$ cat src/rtl/change_dispenser.sv
// Turns one change request into a timed series of single-coin eject pulses.
// Coins are chosen largest first, and any hopper that reports empty is skipped.
module change_dispenser #(
    parameter int AMT_W        = 8,
    parameter int VAL_HI       = 5,
    parameter int VAL_MID      = 2,
    parameter int VAL_LO       = 1,
    parameter int PULSE_CYCLES = 2,
    parameter int GAP_CYCLES   = 1
) (
    input  logic             clk,
    input  logic             reset,
    input  logic             change_valid,
    input  logic [AMT_W-1:0] change_amount,
    input  logic [2:0]       hopper_empty,
    input  logic             fault_clr,
    output logic             ready,
    output logic             busy,
    output logic [2:0]       coin_out,
    output logic             done,
    output logic             fault,
    output logic [AMT_W-1:0] remaining,
    output logic [7:0]       coin_count
);
    localparam int TMR_MAX = (PULSE_CYCLES > GAP_CYCLES) ? PULSE_CYCLES : GAP_CYCLES;
    localparam int TMR_W   = (TMR_MAX > 1) ? $clog2(TMR_MAX) : 1;

    localparam logic [AMT_W-1:0] HI_V  = AMT_W'(VAL_HI);
    localparam logic [AMT_W-1:0] MID_V = AMT_W'(VAL_MID);
    localparam logic [AMT_W-1:0] LO_V  = AMT_W'(VAL_LO);

    localparam logic [2:0] S_IDLE   = 3'd0;
    localparam logic [2:0] S_SELECT = 3'd1;
    localparam logic [2:0] S_PULSE  = 3'd2;
    localparam logic [2:0] S_GAP    = 3'd3;
    localparam logic [2:0] S_DONE   = 3'd4;
    localparam logic [2:0] S_FAULT  = 3'd5;

    logic [2:0]       state_q, state_d;
    logic [AMT_W-1:0] rem_q, rem_d;
    logic [7:0]       cnt_q, cnt_d;
    logic [2:0]       coin_q, coin_d;
    logic [TMR_W-1:0] tmr_q, tmr_d;
    logic             ready_q, busy_q, done_q, fault_q;

    logic [2:0]       pick;
    logic [AMT_W-1:0] pick_val;

    // Greedy selection: the highest denomination that still fits and is stocked
    always_comb begin
        pick     = 3'b000;
        pick_val = '0;
        if (!hopper_empty[2] && rem_q >= HI_V) begin
            pick     = 3'b100;
            pick_val = HI_V;
        end else if (!hopper_empty[1] && rem_q >= MID_V) begin
            pick     = 3'b010;
            pick_val = MID_V;
        end else if (!hopper_empty[0] && rem_q >= LO_V) begin
            pick     = 3'b001;
            pick_val = LO_V;
        end
    end

    always_comb begin
        state_d = state_q;
        rem_d   = rem_q;
        cnt_d   = cnt_q;
        coin_d  = coin_q;
        tmr_d   = tmr_q;
        case (state_q)
            S_IDLE: begin
                if (change_valid) begin
                    rem_d   = change_amount;
                    cnt_d   = '0;
                    state_d = (change_amount == '0) ? S_DONE : S_SELECT;
                end
            end
            S_SELECT: begin
                if (pick != 3'b000) begin
                    state_d = S_PULSE;
                    coin_d  = pick;
                    rem_d   = rem_q - pick_val;
                    cnt_d   = (cnt_q == 8'hFF) ? cnt_q : cnt_q + 8'd1;
                    tmr_d   = TMR_W'(PULSE_CYCLES - 1);
                end else begin
                    state_d = S_FAULT;
                end
            end
            S_PULSE: begin
                if (tmr_q == '0) begin
                    state_d = S_GAP;
                    coin_d  = 3'b000;
                    tmr_d   = TMR_W'(GAP_CYCLES - 1);
                end else begin
                    tmr_d = tmr_q - 1'b1;
                end
            end
            S_GAP: begin
                if (tmr_q == '0) state_d = (rem_q == '0) ? S_DONE : S_SELECT;
                else             tmr_d   = tmr_q - 1'b1;
            end
            S_DONE: state_d = S_IDLE;
            S_FAULT: begin
                if (fault_clr) begin
                    state_d = S_IDLE;
                    rem_d   = '0;
                end
            end
            default: state_d = S_IDLE;
        endcase
    end

    // Status flags are decoded from the next state so that every output comes straight from a flop
    always_ff @(posedge clk) begin
        if (reset) begin
            state_q <= S_IDLE;
            rem_q   <= '0;
            cnt_q   <= '0;
            coin_q  <= 3'b000;
            tmr_q   <= '0;
            ready_q <= 1'b1;
            busy_q  <= 1'b0;
            done_q  <= 1'b0;
            fault_q <= 1'b0;
        end else begin
            state_q <= state_d;
            rem_q   <= rem_d;
            cnt_q   <= cnt_d;
            coin_q  <= coin_d;
            tmr_q   <= tmr_d;
            ready_q <= (state_d == S_IDLE);
            busy_q  <= (state_d == S_SELECT) || (state_d == S_PULSE) || (state_d == S_GAP);
            done_q  <= (state_d == S_DONE);
            fault_q <= (state_d == S_FAULT);
        end
    end

    assign ready      = ready_q;
    assign busy       = busy_q;
    assign coin_out   = coin_q;
    assign done       = done_q;
    assign fault      = fault_q;
    assign remaining  = rem_q;
    assign coin_count = cnt_q;
endmodule

$ cat config.mk
export PLATFORM = ihp-sg13g2
export DESIGN_NAME = change_dispenser
export DESIGN_NICKNAME = d
export VERILOG_FILES = /design/src/rtl/change_dispenser.sv
export SDC_FILE = /design/constraint.sdc
export NUM_CORES = 1
export LEC_CHECK = 0
export BUFFER_PORTS_ARGS = -buffer_cell sg13g2_buf_2
export CORE_ASPECT_RATIO = 1.2
export CORE_UTILIZATION = 26
export DETAILED_ROUTE_END_ITERATION = 6
export GPL_TIMING_DRIVEN = 0
export PLACE_DENSITY = 0.39
export SYNTH_ARGS = -nofsm -noshare
export SYNTH_HDL_FRONTEND = slang
export SYNTH_SLANG_ARGS = --single-unit
$ cat constraint.sdc
create_clock -name clk -period 2.33 [get_ports clk]
set_input_delay 0.233 -clock clk [delete_from_list [all_inputs] [get_ports clk]]
set_output_delay 0.233 -clock clk [all_outputs]
set_load 0.05 [all_outputs]
# Yosys cells after proc, flatten, opt, wreduce, memory -nomap -nowiden
# Index checks and enable logic that the tools add are counted.
[classes] add_sub_neg=3 magnitude_cmp=3 eq_ne=15 n_mux=28 reduce_logical=22
[op_table] op="8-bit 2-to-1 mux" count=6
[op_table] op="3-bit 2-to-1 mux" count=11
[op_table] op="8-bit case mux with 3 select lines" count=1
[op_table] op="8-bit zero test" count=2
[op_table] op="8-bit case mux with 2 select lines" count=1
[op_table] op="3-bit case mux with 5 select lines" count=1
[op_table] op="3-bit by 2-bit equality test with 1-bit output, second input constant" count=4
[op_table] op="2-bit != test, second input constant" count=5
[op_table] op="3-bit equality test, second input constant" count=3
[op_table] op="8-bit by 1-bit adder with 8-bit output, second input constant" count=1
[op_table] op="8-bit equality test, second input constant" count=1
[op_table] op="8-bit by 1-bit >= comparator with 1-bit output, second input constant" count=1
[op_table] op="8-bit by 2-bit >= comparator with 1-bit output, second input constant" count=1
[op_table] op="8-bit by 3-bit >= comparator with 1-bit output, second input constant" count=1
[op_table] op="4-bit AND reduction" count=2
[op_table] op="8-bit subtractor" count=1
[op_table] op="3-bit by 1-bit equality test with 1-bit output, second input constant" count=2
[op_table] op="3-bit zero test" count=2
[op_table] op="3-bit case mux with 2 select lines" count=1
[op_table] op="2-bit nonzero test" count=3
[op_table] op="3-bit nonzero test" count=2
[op_table] op="1-bit 2-to-1 mux" count=4
[op_table] op="2-bit 2-to-1 mux" count=2
[op_table] op="1-bit logical AND" count=3
[op_table] op="7 further kinds" count=10
[totals] ff_bits=27 inputBits=15 out_inout_bits=23 word_cells=80

# Depth between registers and ports, before layout
# Gate-level depths: netlist of run 1.
[depth] depth_word=11 depth_mapped=8 depth_no_buf=6

# Least setup slack after synthesis of run 1
# No wires, ideal clock.
[synth_timing] path_kind="reg2reg" start="reg rem_q[0] (netlist: remaining[0])" end="reg cnt_q[6] (netlist: coin_count[6])" setup_ns=0.138 arrival_ns=1.276 t_required_ns=2.192 setup_slack_ns=0.916 stages_incl_launch_ff=9 path_buffers=2 period_less_slack_ns=1.414 cell_sequence="dfrbpq_1 buf_8 nand2b_1 a21oi_1 o21ai_1 a21o_1 buf_4 nand3_1 a221oi_1"
[synth_via] elab_chain_len=8 word_cells_on_any_way=12 classes_between="order compare (3); eq/ne (1); mux (3); reduce/logical (5)"
[synth_rtl] element="from (decl)" line_no="40" text="logic [AMT_W-1:0] rem_q, rem_d;"
[synth_rtl] element="from (signal assigned)" line_no="128" text="rem_q <= rem_d;"
[synth_rtl] element="8-bit by 1-bit >= comparator with 1-bit output" line_no="59" text="end else if (!hopper_empty[0] && rem_q >= LO_V) begin"
[synth_rtl] element="1-bit logical AND" line_no="59"
[synth_rtl] element="1-bit 2-to-1 mux" line_no="59"
[synth_rtl] element="2-bit 2-to-1 mux" line_no="56" text="end else if (!hopper_empty[1] && rem_q >= MID_V) begin"
[synth_rtl] element="3-bit 2-to-1 mux (*)" line_no="53" text="if (!hopper_empty[2] && rem_q >= HI_V) begin"
[synth_rtl] element="3-bit nonzero test (*)" line_no="80" text="if (pick != 3'b000) begin"
[synth_rtl] element="2-bit != test (no line) (*)"
[synth_rtl] element="4-bit AND reduction (no line) (*)"
[synth_rtl] element="to (signal assigned)" line_no="129" text="cnt_q <= cnt_d;"
[synth_rtl] element="to (decl)" line_no="41" text="logic [7:0] cnt_q, cnt_d;"
# Mark *: on every way between the ends. The rest lies on a longest branch, timed or not.
# A chain may end at the register's enable or synchronous reset.

# Worst setup path after layout of run 1
[layout_timing] start="reg rem_q[0] (netlist: remaining[0])" end="reg coin_q[1] (netlist: coin_out[1])"
[layout_via] elab_chain_len=8 word_cells_on_any_way=14 classes_between="order compare (3); eq/ne (1); mux (5); reduce/logical (5)"
[layout_rtl] element="8-bit by 1-bit >= comparator with 1-bit output" line_no="59"
[layout_rtl] element="1-bit logical AND" line_no="59"
[layout_rtl] element="1-bit 2-to-1 mux" line_no="59"
[layout_rtl] element="2-bit 2-to-1 mux" line_no="56"
[layout_rtl] element="3-bit 2-to-1 mux (*)" line_no="53"
[layout_rtl] element="3-bit nonzero test" line_no="80"
[layout_rtl] element="2-bit != test (no line)"
[layout_rtl] element="3-bit AND reduction (no line)"
[layout_rtl] element="to (signal assigned)" line_no="130" text="coin_q <= coin_d;"
[layout_rtl] element="to (decl)" line_no="42" text="logic [2:0] coin_q, coin_d;"
# Mark *: on every way between the ends. The rest lies on a longest branch, timed or not. The select of a mux whose other input is x is not followed.

==> metrics.txt, run 1 <==
worst-path maximum fanout=8; IO Pins=38; Post-CTS Setup Bufs=0; # fillers=993; status=completed; CP Capture Type=flop; Root Driver=buf_4; RSZ-0062 raised after global routing=false; Synth area leaders=dfrbpq_1 36%, o21ai_1 7.2%, nor2_1 5.2%; hold_buf cts=0; CP max-delay cell=o21ai_1; Worst Path Buf+Inv=4; worst clock skew=0.00455 ns; most numerous cell in the Yosys netlist=o21ai_1; delay-heaviest family, CP=compound AO/OA/AOI/OAI gates; Seq. cell area=0.00132 mm2; Metal2 wire length=5410 um; Worst EP arrival=1.85 ns; count of cells resized by post-cts repair=0; Crit Path Class=flop to flop; DRC Markers=0; Max Slew Vio Count=0; Metal4 wire len=301 um; dpl cell area=0.00429 mm2; first-pass GRT wire length=15500 um; CP cell instances=buf_8 -> buf_1 -> nand2b_1 -> a21oi_1 -> o21ai_1 -> a21oi_2 -> buf_8 -> buf_1 -> or3_1 -> a21oi_1; Die ar.=0.0236 mm2; hold crit path type=input port to flop; CTS sink count=27; Final setup violation count=0; flops & latches, synth=27; Slew @ Worst Pin=0.472 ns; num rows=34; drt total wl=10100 um; top-area cell type share of the netlist area=36.1%; final hold viol count=0; GPL Wtd Cong=0.478; initial DRC count=154; Max-Cap Viols=0; First-pass DRT Iterations=4; setup TNS=0 ns; number of nets in the layout=367; Routed wire per std cell=28.8 um; Well-Tap Cells=0; crit path time final=1.79 ns; Clock Tree Buf Depth=2; Synth Flop Type=dfrbpq_1; P&R area growth vs syn=19.4%; post-synth top area cell=dfrbpq_1; dpl hpwl=8180 um; Leakage=0.600 uW; Clock Latency Late Sink=0.20 ns; count of antenna-violating nets left after detailed routing=0; Register-to-Register Setup Slack=0.54 ns; Final Cycle Share=76.7%; GRT Residual Overflow=0; antenna violations before repair=0; multi-input logic area=0.00205 mm2; Cell Area, Synth=0.00366 mm2; GR Util All Layers=5.95%; Unique masters post-synth=32; Inserted Diodes=0; Synth Area per Inst=13.7 um2; crit path launch type=flop; fin area=0.00437 mm2; area of the core=0.0139 mm2; largest net degree at the start of global routing=9; Max-slew headroom=81.2%; Port Buffer Count=37; clk slew on worst S/H paths=0.06 ns; Worst EP required=2.40 ns; vias=2211; vias in the first global route=2209; max-fanout violation count=0; f_max=0.560 GHz; Post-Syn Instances=267; chip height=165 um; Power Dens Cells=566 mW/mm2; CTS tree=built; Metal3 wire length=4390 um; Max Used Layer=Metal4; Die Wd=143 um; H-tree depth=2; worst vdd ir=0.00480 V; layout cell share with drive strength beyond 1=17.1%; CTS buffer count=5; vias per std cell=6.30; Synth warnings=1; initial core utilization=26.4%; top post-synthesis cells by count=29 x o21ai_1, 27 x dfrbpq_1, 26 x nor2_1, 21 x nand2_1, 18 x nand3_1; post-synthesis sequential area ratio=36.1%; max incr delay on CP=0.28 ns
-- state kept, by name (all words and copies together), names as in the netlist --
name,flops
busy,1
coin_count,8
coin_out,3
done,1
fault,1
ready,1
remaining,8
state_q,3
tmr_q,1
-- area by class of cell --
| type | instances | share of cell area (%) |
|---|---|---|
| buffer | 15 | 4.56 |
| clock buffer | 5 | 1.66 |
| clock inverter | 1 | 0.124 |
| inverter | 15 | 1.87 |
| multi-input combinational | 209 | 46.9 |
| sequential | 27 | 30.2 |
| tie | 27 | 4.48 |
| timing repair buffer | 52 | 10.2 |
-- tightest hold or removal path, stage by stage --
cell	delay (ns)
buf_2	0.07
nand2_1	0.03
a221oi_1	0.06
-- power by group --
part | total [uW] | internal (uW) | switching, uW
registers | 858 | 785 | 73.0
clock network | 189 | 81.1 | 107
logic | 1430 | 513 | 914
total | 2470 | 1380 | 1090
-- logic make-up after synthesis --
group           Yosys count  synth area share, %
flops                    27                 36.1
buf+inv                  30                 7.68
other cells               1                0.198
simple gates            144                 37.3
compound gates           64                 18.2
mux                       1                0.496
-- through the flow --
step / hold slack [ns] / instances / utilization (%) / total power [uW] / worst slack (ns)
3_3_place_gp: 0.324 / 330 / 30.2 / 2250 / 0.749
6_report: 0.232 / 351 / 31.5 / 2470 / 0.543
4_1_cts: 0.218 / 351 / 31.5 / 2500 / 0.518
3_5_place_dp: 0.316 / 345 / 30.9 / 2300 / 0.551
5_1_grt: 0.225 / 351 / 31.5 / 2670 / 0.367
2_1_floorplan: 0.320 / 293 / - / 1860 / 0.916
-- path summary, 6_finish.rpt --
check                                       from            end  cells after the start
worst min register to register     coin_count[7]  coin_count[7]                      1
worst max register to register      remaining[0]    coin_out[1]                     10
worst max-delay path                remaining[0]    coin_out[1]                     10
worst min-delay path            change_amount[3]   remaining[3]                      3
-- routing by layer --
| layer | GRT usage, % | vias up |
|---|---|---|
| Metal1 | - | 1137 |
| Metal2 | 15.5 | 1014 |
| Metal3 | 9.00 | 60 |
| Metal4 | 0 | 0 |
| Metal5 | 0 | - |
-- placed cells by master, fill, tap and decap left out, types with 3 or more instances in the layout --
cell type	n
buf_8	4
or2_1	5
nand3b_1	4
inv_1	16
and2_1	8
nor4_1	7
or3_1	5
or4_1	3
buf_4	8
nor2_2	3
nand2_1	21
a21oi_1	14
o21ai_1	29
a21oi_2	3
buf_1	21
and4_1	3
nor2b_1	5
nand2b_1	9
nand4_1	11
a221oi_1	8
dfrbpq_1	27
nor3_1	11
nand3_1	18
buf_2	39
nor2_1	26
a22oi_1	5
a21o_1	5
tiehi	27
No activity file was read; power rests on OpenSTA's default activity.
==> run 2: changes to the inputs <==
--- a/config.mk
+++ b/config.mk
@@ -10,7 +10,7 @@
 export CORE_UTILIZATION = 26
 export DETAILED_ROUTE_END_ITERATION = 6
 export GPL_TIMING_DRIVEN = 0
-export PLACE_DENSITY = 0.39
+export PLACE_DENSITY = 0.41
 export SYNTH_ARGS = -nofsm -noshare
 export SYNTH_HDL_FRONTEND = slang
 export SYNTH_SLANG_ARGS = --single-unit
==> constraint.sdc (replaced) <==
create_clock -name clk -period 1.5 [get_ports clk]
set_input_delay 0.15 -clock clk [delete_from_list [all_inputs] [get_ports clk]]
set_output_delay 0.15 -clock clk [all_outputs]
set_load 0.05 [all_outputs]
==> run 2 against run 1 <==
Register-to-register slack lost 0.47 ns. Utilization grew 2.9 points. Worst setup slack lost 0.47 ns. Die area unchanged. Fmax increased by 25%. Count of clock-buffer cells in the layout is the same. Clock skew barely moved. Via count increased by 5.2%. Critical endpoint is now remaining[1].
==> metrics.txt, run 2 (synthesis results as in run 1) <==
status=completed (unchanged); GR Util All Layers=6.05% (was 5.95%); Worst Path Buf+Inv=2 (was 4); multi-input logic area=0.00210 mm2 (was 0.00205 mm2); Max-Cap Viols=0 (unchanged); Seq. cell area=0.00134 mm2 (was 0.00132 mm2); delay-heaviest family, CP=simple AND/OR/NAND/NOR gates (was compound AO/OA/AOI/OAI gates); first-pass GRT wire length=15900 um (was 15500 um); chip height=165 um (unchanged); Clock Latency Late Sink=0.20 ns (about the same); CP max-delay cell=dfrbpq_1 (was o21ai_1); vias per std cell=6.15 (was 6.30); max incr delay on CP=0.23 ns (was 0.28 ns); count of antenna-violating nets left after detailed routing=0 (unchanged); Max Slew Vio Count=0 (unchanged); antenna violations before repair=0 (unchanged); Worst EP arrival=1.50 ns (was 1.85 ns); Worst EP required=1.57 ns (was 2.40 ns); worst vdd ir=0.00941 V (was 0.00480 V); combinational fraction of design power=62.4% (was 57.7%); Well-Tap Cells=0 (unchanged); placed cells=345 (unchanged); hold crit path type=input port to flop (unchanged); number of nets in the layout=394 (was 367); Die Wd=143 um (unchanged); area of the core=0.0139 mm2 (unchanged); NetSw=1830 uW (was 1090 uW); initial core utilization=26.4% (unchanged); Cell Int Power=2530 uW (was 1380 uW); final hold viol count=0 (unchanged); CP Capture Type=flop (unchanged); Worst setup startpoint=remaining[6] (was remaining[0]); max-fanout violation count=0 (unchanged); Crit Path Class=flop to flop (unchanged); Final Non-Filler Cells=378 (was 351); Die ar.=0.0236 mm2 (unchanged); crit path launch type=flop (unchanged); crit path time final=1.43 ns (was 1.79 ns); H-tree depth=2 (unchanged); Inserted Diodes=0 (unchanged); Root Driver=buf_4 (unchanged); CTS tree=built (unchanged); initial DRC count=173 (was 154); First-pass DRT Iterations=4 (unchanged); clk slew on worst S/H paths=0.05 ns (was 0.06 ns); Max-slew headroom=90.3% (was 81.2%); CTS buffer count=5 (unchanged); largest net degree at the start of global routing=9 (unchanged); Power Dens Cells=914 mW/mm2 (was 566 mW/mm2); vias in the first global route=2354 (was 2209); worst-path maximum fanout=6 (was 8); commonest non-fill, non-tap cell in the layout=buf_2 (unchanged); clock share of power=6.7% (was 7.6%); hold_buf cts=0 (unchanged); # fillers=998 (was 993); RSZ-0062 raised after global routing=true (was false); Reg power frac=31.0% (was 34.7%); sw frac=42.0% (was 44.2%); GPL Wtd Cong=0.472 (was 0.478); CP cell instances=nor4_2 -> buf_4 -> buf_1 -> nand3b_1 -> nand4_1 -> a221oi_1 -> or4_1 -> nand3_1 (was buf_8 -> buf_1 -> nand2b_1 -> a21oi_1 -> o21ai_1 -> a21oi_2 -> buf_8 -> buf_1 -> or3_1 -> a21oi_1); layout cell share with drive strength beyond 1=23.8% (was 17.1%); P&R area growth vs syn=30.3% (was 19.4%); worst clock skew=0.00498 ns (was 0.00455 ns); Routed wire per std cell=27.6 um (was 28.8 um); Slew @ Worst Pin=0.242 ns (was 0.472 ns); vias=2326 (was 2211); DRC Markers=0 (unchanged); Clock Tree Buf Depth=2 (unchanged); IO Pins=38 (unchanged); reg2reg start=remaining[6] (was remaining[0]); Final Cycle Share=95.1% (was 76.7%); dpl hpwl=8000 um (was 8180 um); f_max=0.701 GHz (was 0.560 GHz); CTS sink count=27 (unchanged); Min Hold Slack=0.151 ns (was 0.232 ns); drt total wl=10400 um (was 10100 um); num rows=34 (unchanged); Port Buffer Count=37 (unchanged); most frequent cells in the layout=47 x buf_2, 35 x buf_1, 29 x o21ai_1 (was 39 x buf_2, 29 x o21ai_1, 27 x dfrbpq_1, 27 x tiehi, 26 x nor2_1); Leakage=0.576 uW (was 0.600 uW); Final setup violation count=0 (unchanged); Hold Crit Start=change_amount[3] (unchanged); GRT Residual Overflow=0 (unchanged)
run 2: path summary, 6_finish.rpt:
kind / cells past startpoint / slack (ns) / end
worst max-delay path: 8 / 0.07 / remaining[1]
worst min-delay path: 3 / 0.15 / remaining[3]
worst max register to register: 8 / 0.07 / remaining[1]
worst min register to register: 1 / 0.34 / coin_count[7]
run 2: worst register-to-register path, stage by stage (launching register included):
cell and delay [ns]:
dfrbpq_1 0.23, nor4_2 0.22, buf_4 0.17, buf_1 0.08
nand3b_1 0.16, nand4_1 0.10, a221oi_1 0.10, or4_1 0.19
nand3_1 0.06
run 2: metrics by stage:
stage / util (%) / TNS, ns / instance area, um2 / total power, uW / worst slack, ns
2_1_floorplan: - / 0 / 3850 / 2890 / 0.0861
3_3_place_gp: 30.2 / -0.129 / 4190 / 3480 / -0.0864
3_5_place_dp: 30.9 / -4.09 / 4290 / 3550 / -0.272
4_1_cts: 32.4 / 0 / 4500 / 4020 / 0.000966
5_1_grt: 34.4 / -0.0286 / 4770 / 4680 / -0.0200
6_report: 34.4 / 0 / 4770 / 4360 / 0.0732
run 2: layer usage:
layer | track usage [%] | part of all wire (%) | routed length [um] | vias up
Metal2 | 15.4 | 51 | 5330 | 1055
Metal3 | 9.26 | 43 | 4470 | 89
Metal4 | 0.196 | 6.2 | 646 | 0
Metal5 | 0 | 0 | 0 | -
Metal1 | - | - | - | 1182
run 2: power groups by stage:
stage	Clock, uW	Combinational, uW	Sequential [uW]
floorplan	0	1340	1540
global placement	0	2130	1350
detailed placement	0	2200	1350
CTS	308	2370	1340
global route	347	2970	1370
finish	292	2720	1350
run 2: layout make-up:
class | instances | area share [%]
multi-input combinational | 209 | 44.0
sequential | 27 | 28.0
timing repair buffer | 79 | 16.2
buffer | 15 | 4.37
tie | 27 | 4.11
inverter | 15 | 1.71
clock buffer | 5 | 1.52
clock inverter | 1 | 0.114
run 2: what timing repair did:
action                                  4_1_cts  5_1_grt
cloned                                        0        0
endpoints found under the setup margin       24       22
pin swaps                                     9       14
gates resized for setup                      12       27
setup buffers                                13       16
==> run 3: changes to the inputs <==
==> constraint.sdc (replaced) <==
create_clock -name clk -period 1.3 [get_ports clk]
set_input_delay 0.13 -clock clk [delete_from_list [all_inputs] [get_ports clk]]
set_output_delay 0.13 -clock clk [all_outputs]
set_load 0.05 [all_outputs]
==> run 3 against run 2 <==
The flow now finishes with violations (setup timing). Sequential power is 15% higher. Non-clock buffer count is 44 higher. Die area stayed put. Combinational power is 45% higher. Largest cell class unchanged.
==> metrics.txt, run 3 (synthesis results as in run 1) <==
drt total wl=10900 um (was 10400 um); Metal4 wire len=476 um (was 646 um); max incr delay on CP=0.24 ns (was 0.23 ns); CP Capture Type=flop (unchanged); most frequent cells in the layout=67 x buf_1, 55 x buf_2, 29 x o21ai_1 (was 47 x buf_2, 35 x buf_1, 29 x o21ai_1); Routed wire per std cell=25.8 um (was 27.6 um); utilization after layout=38.3% (was 34.4%); chip height=165 um (unchanged); number of nets in the layout=438 (was 394); most used cell, CP=or4_1; hold crit path type=input port to flop (unchanged); RSZ-0062 raised after global routing=true (unchanged); antenna violations before repair=0 (unchanged); total power=5850 uW (was 4360 uW); Worst EP required=1.37 ns (was 1.57 ns); Max-Cap Viols=0 (unchanged); Inserted Diodes=0 (unchanged); setup ws final=-0.0572 ns (was 0.0732 ns); Die ar.=0.0236 mm2 (unchanged); worst clock skew=0.00857 ns (was 0.00498 ns); failing checks=setup timing; count of antenna-violating nets left after detailed routing=0 (unchanged); Crit Path Class=flop to flop (unchanged); Final setup violation count=10 (was 0); vias=2463 (was 2326); first-pass GRT wire length=16400 um (was 15900 um); dpl cell area=0.00431 mm2 (was 0.00429 mm2); GPL Wtd Cong=0.473 (was 0.472); status=finished with violations (was completed); P&R area growth vs syn=45.3% (was 30.3%); max-fanout violation count=0 (unchanged); vias per std cell=5.81 (was 6.15); Clock Latency Late Sink=0.20 ns (about the same); CP cell instances=or4_1 -> buf_2 -> o21ai_1 -> nand4_1 -> a221oi_1 -> or4_1 -> nand3_1 (was nor4_2 -> buf_4 -> buf_1 -> nand3b_1 -> nand4_1 -> a221oi_1 -> or4_1 -> nand3_1); GRT Residual Overflow=0 (unchanged); Metal2 wire length=5850 um (was 5330 um); Max-slew headroom=89.7% (was 90.3%); dpl hpwl=8100 um (was 8000 um); CTS buffer count=5 (unchanged); Leakage=0.556 uW (was 0.576 uW); commonest non-fill, non-tap cell in the layout=buf_1 (was buf_2); fin area=0.00532 mm2 (was 0.00477 mm2); largest net degree at the start of global routing=9 (unchanged); Clock Tree Buf Depth=2 (unchanged); crit path time final=1.36 ns (was 1.43 ns); final hold viol count=0 (unchanged); Slew @ Worst Pin=0.259 ns (was 0.242 ns); Root Driver=buf_4 (unchanged); DRC Markers=0 (unchanged); GR Util All Layers=6.28% (was 6.05%); worst-path maximum fanout=4 (was 6); num rows=34 (unchanged); layout cell share with drive strength beyond 1=27.4% (was 23.8%); CTS tree=built (unchanged); Well-Tap Cells=0 (unchanged); worst vdd ir=0.0196 V (was 0.00941 V); Worst EP arrival=1.43 ns (was 1.50 ns); CP max-delay cell=or4_1 (was dfrbpq_1); vias in the first global route=2425 (was 2354); Power Dens Cells=1100 mW/mm2 (was 914 mW/mm2); Final Non-Filler Cells=424 (was 378); initial DRC count=157 (was 173); H-tree depth=2 (unchanged); Final Cycle Share=104% (was 95.1%); Max Slew Vio Count=0 (unchanged); initial core utilization=26.4% (unchanged); IO Pins=38 (unchanged); Die Wd=143 um (unchanged); Metal3 wire length=4610 um (was 4470 um); clk slew on worst S/H paths=0.06 ns (was 0.05 ns); placed cells=345 (unchanged); f_max=0.737 GHz (was 0.701 GHz); Port Buffer Count=37 (unchanged); First-pass DRT Iterations=4 (unchanged); crit path launch type=flop (unchanged); CTS sink count=27 (unchanged); area of the core=0.0139 mm2 (unchanged); Min Hold Slack=0.126 ns (was 0.151 ns)
==> run 3: cell type report <==
cell class / count / area [um2]
plain buffers: 13 / 161
clock buffers: 7 / 87.1
clock inverters: 1 / 5.44
fillers: 949 / 8560
inverters: 15 / 81.6
multi-input cells: 209 / 2150
flip-flops and latches: 27 / 1340
tie cells: 27 / 196
repair buffers: 125 / 1300
==> run 3: per-layer routing <==
metal / vias up / track usage (%) / share of wire, %
Metal1: 1281 / - / -
Metal2: 1112 / 16.1 / 53
Metal3: 68 / 9.35 / 42
Metal4: 2 / 0.450 / 4.3
Metal5: - / 0 / 0.018
==> run 3: timing repair <==
action	in CTS	in global routing
hold buffers	0	0
pin swaps	22	32
endpoints found under the setup margin	25	26
setup buffers	56	25
resized for setup	38	23
==> run 3: worst paths after layout <==
kind	startpoint	to	slack, ns	depth (start not counted)
worst min register to register	coin_out[0]	coin_out[0]	0.34	2
worst max-delay path	remaining[4]	remaining[1]	-0.06	7
worst max register to register	remaining[4]	remaining[1]	-0.06	7
worst min-delay path	change_amount[3]	remaining[3]	0.13	3
==> run 3: where the power goes <==
group          switching [uW]  internal (uW)
combinational            2010           1930
sequential                123           1420
clock                     205            163
==> run 3: per-stage QoR <==
step                setup TNS (ns)  setup slack [ns]
global route                 -1.97            -0.170
global placement             -3.38            -0.253
detailed placement           -8.30            -0.483
CTS                         -0.204           -0.0552
floorplan                  -0.0161           -0.0161
finish                      -0.306           -0.0572
==> run 3: worst max-delay path, delay by kind of cell, from the launching register on <==
family / cells / cell delay [ns]
compound gates: 2 / 0.31
buf+inv: 1 / 0.10
flops: 1 / 0.21
simple gates: 4 / 0.62
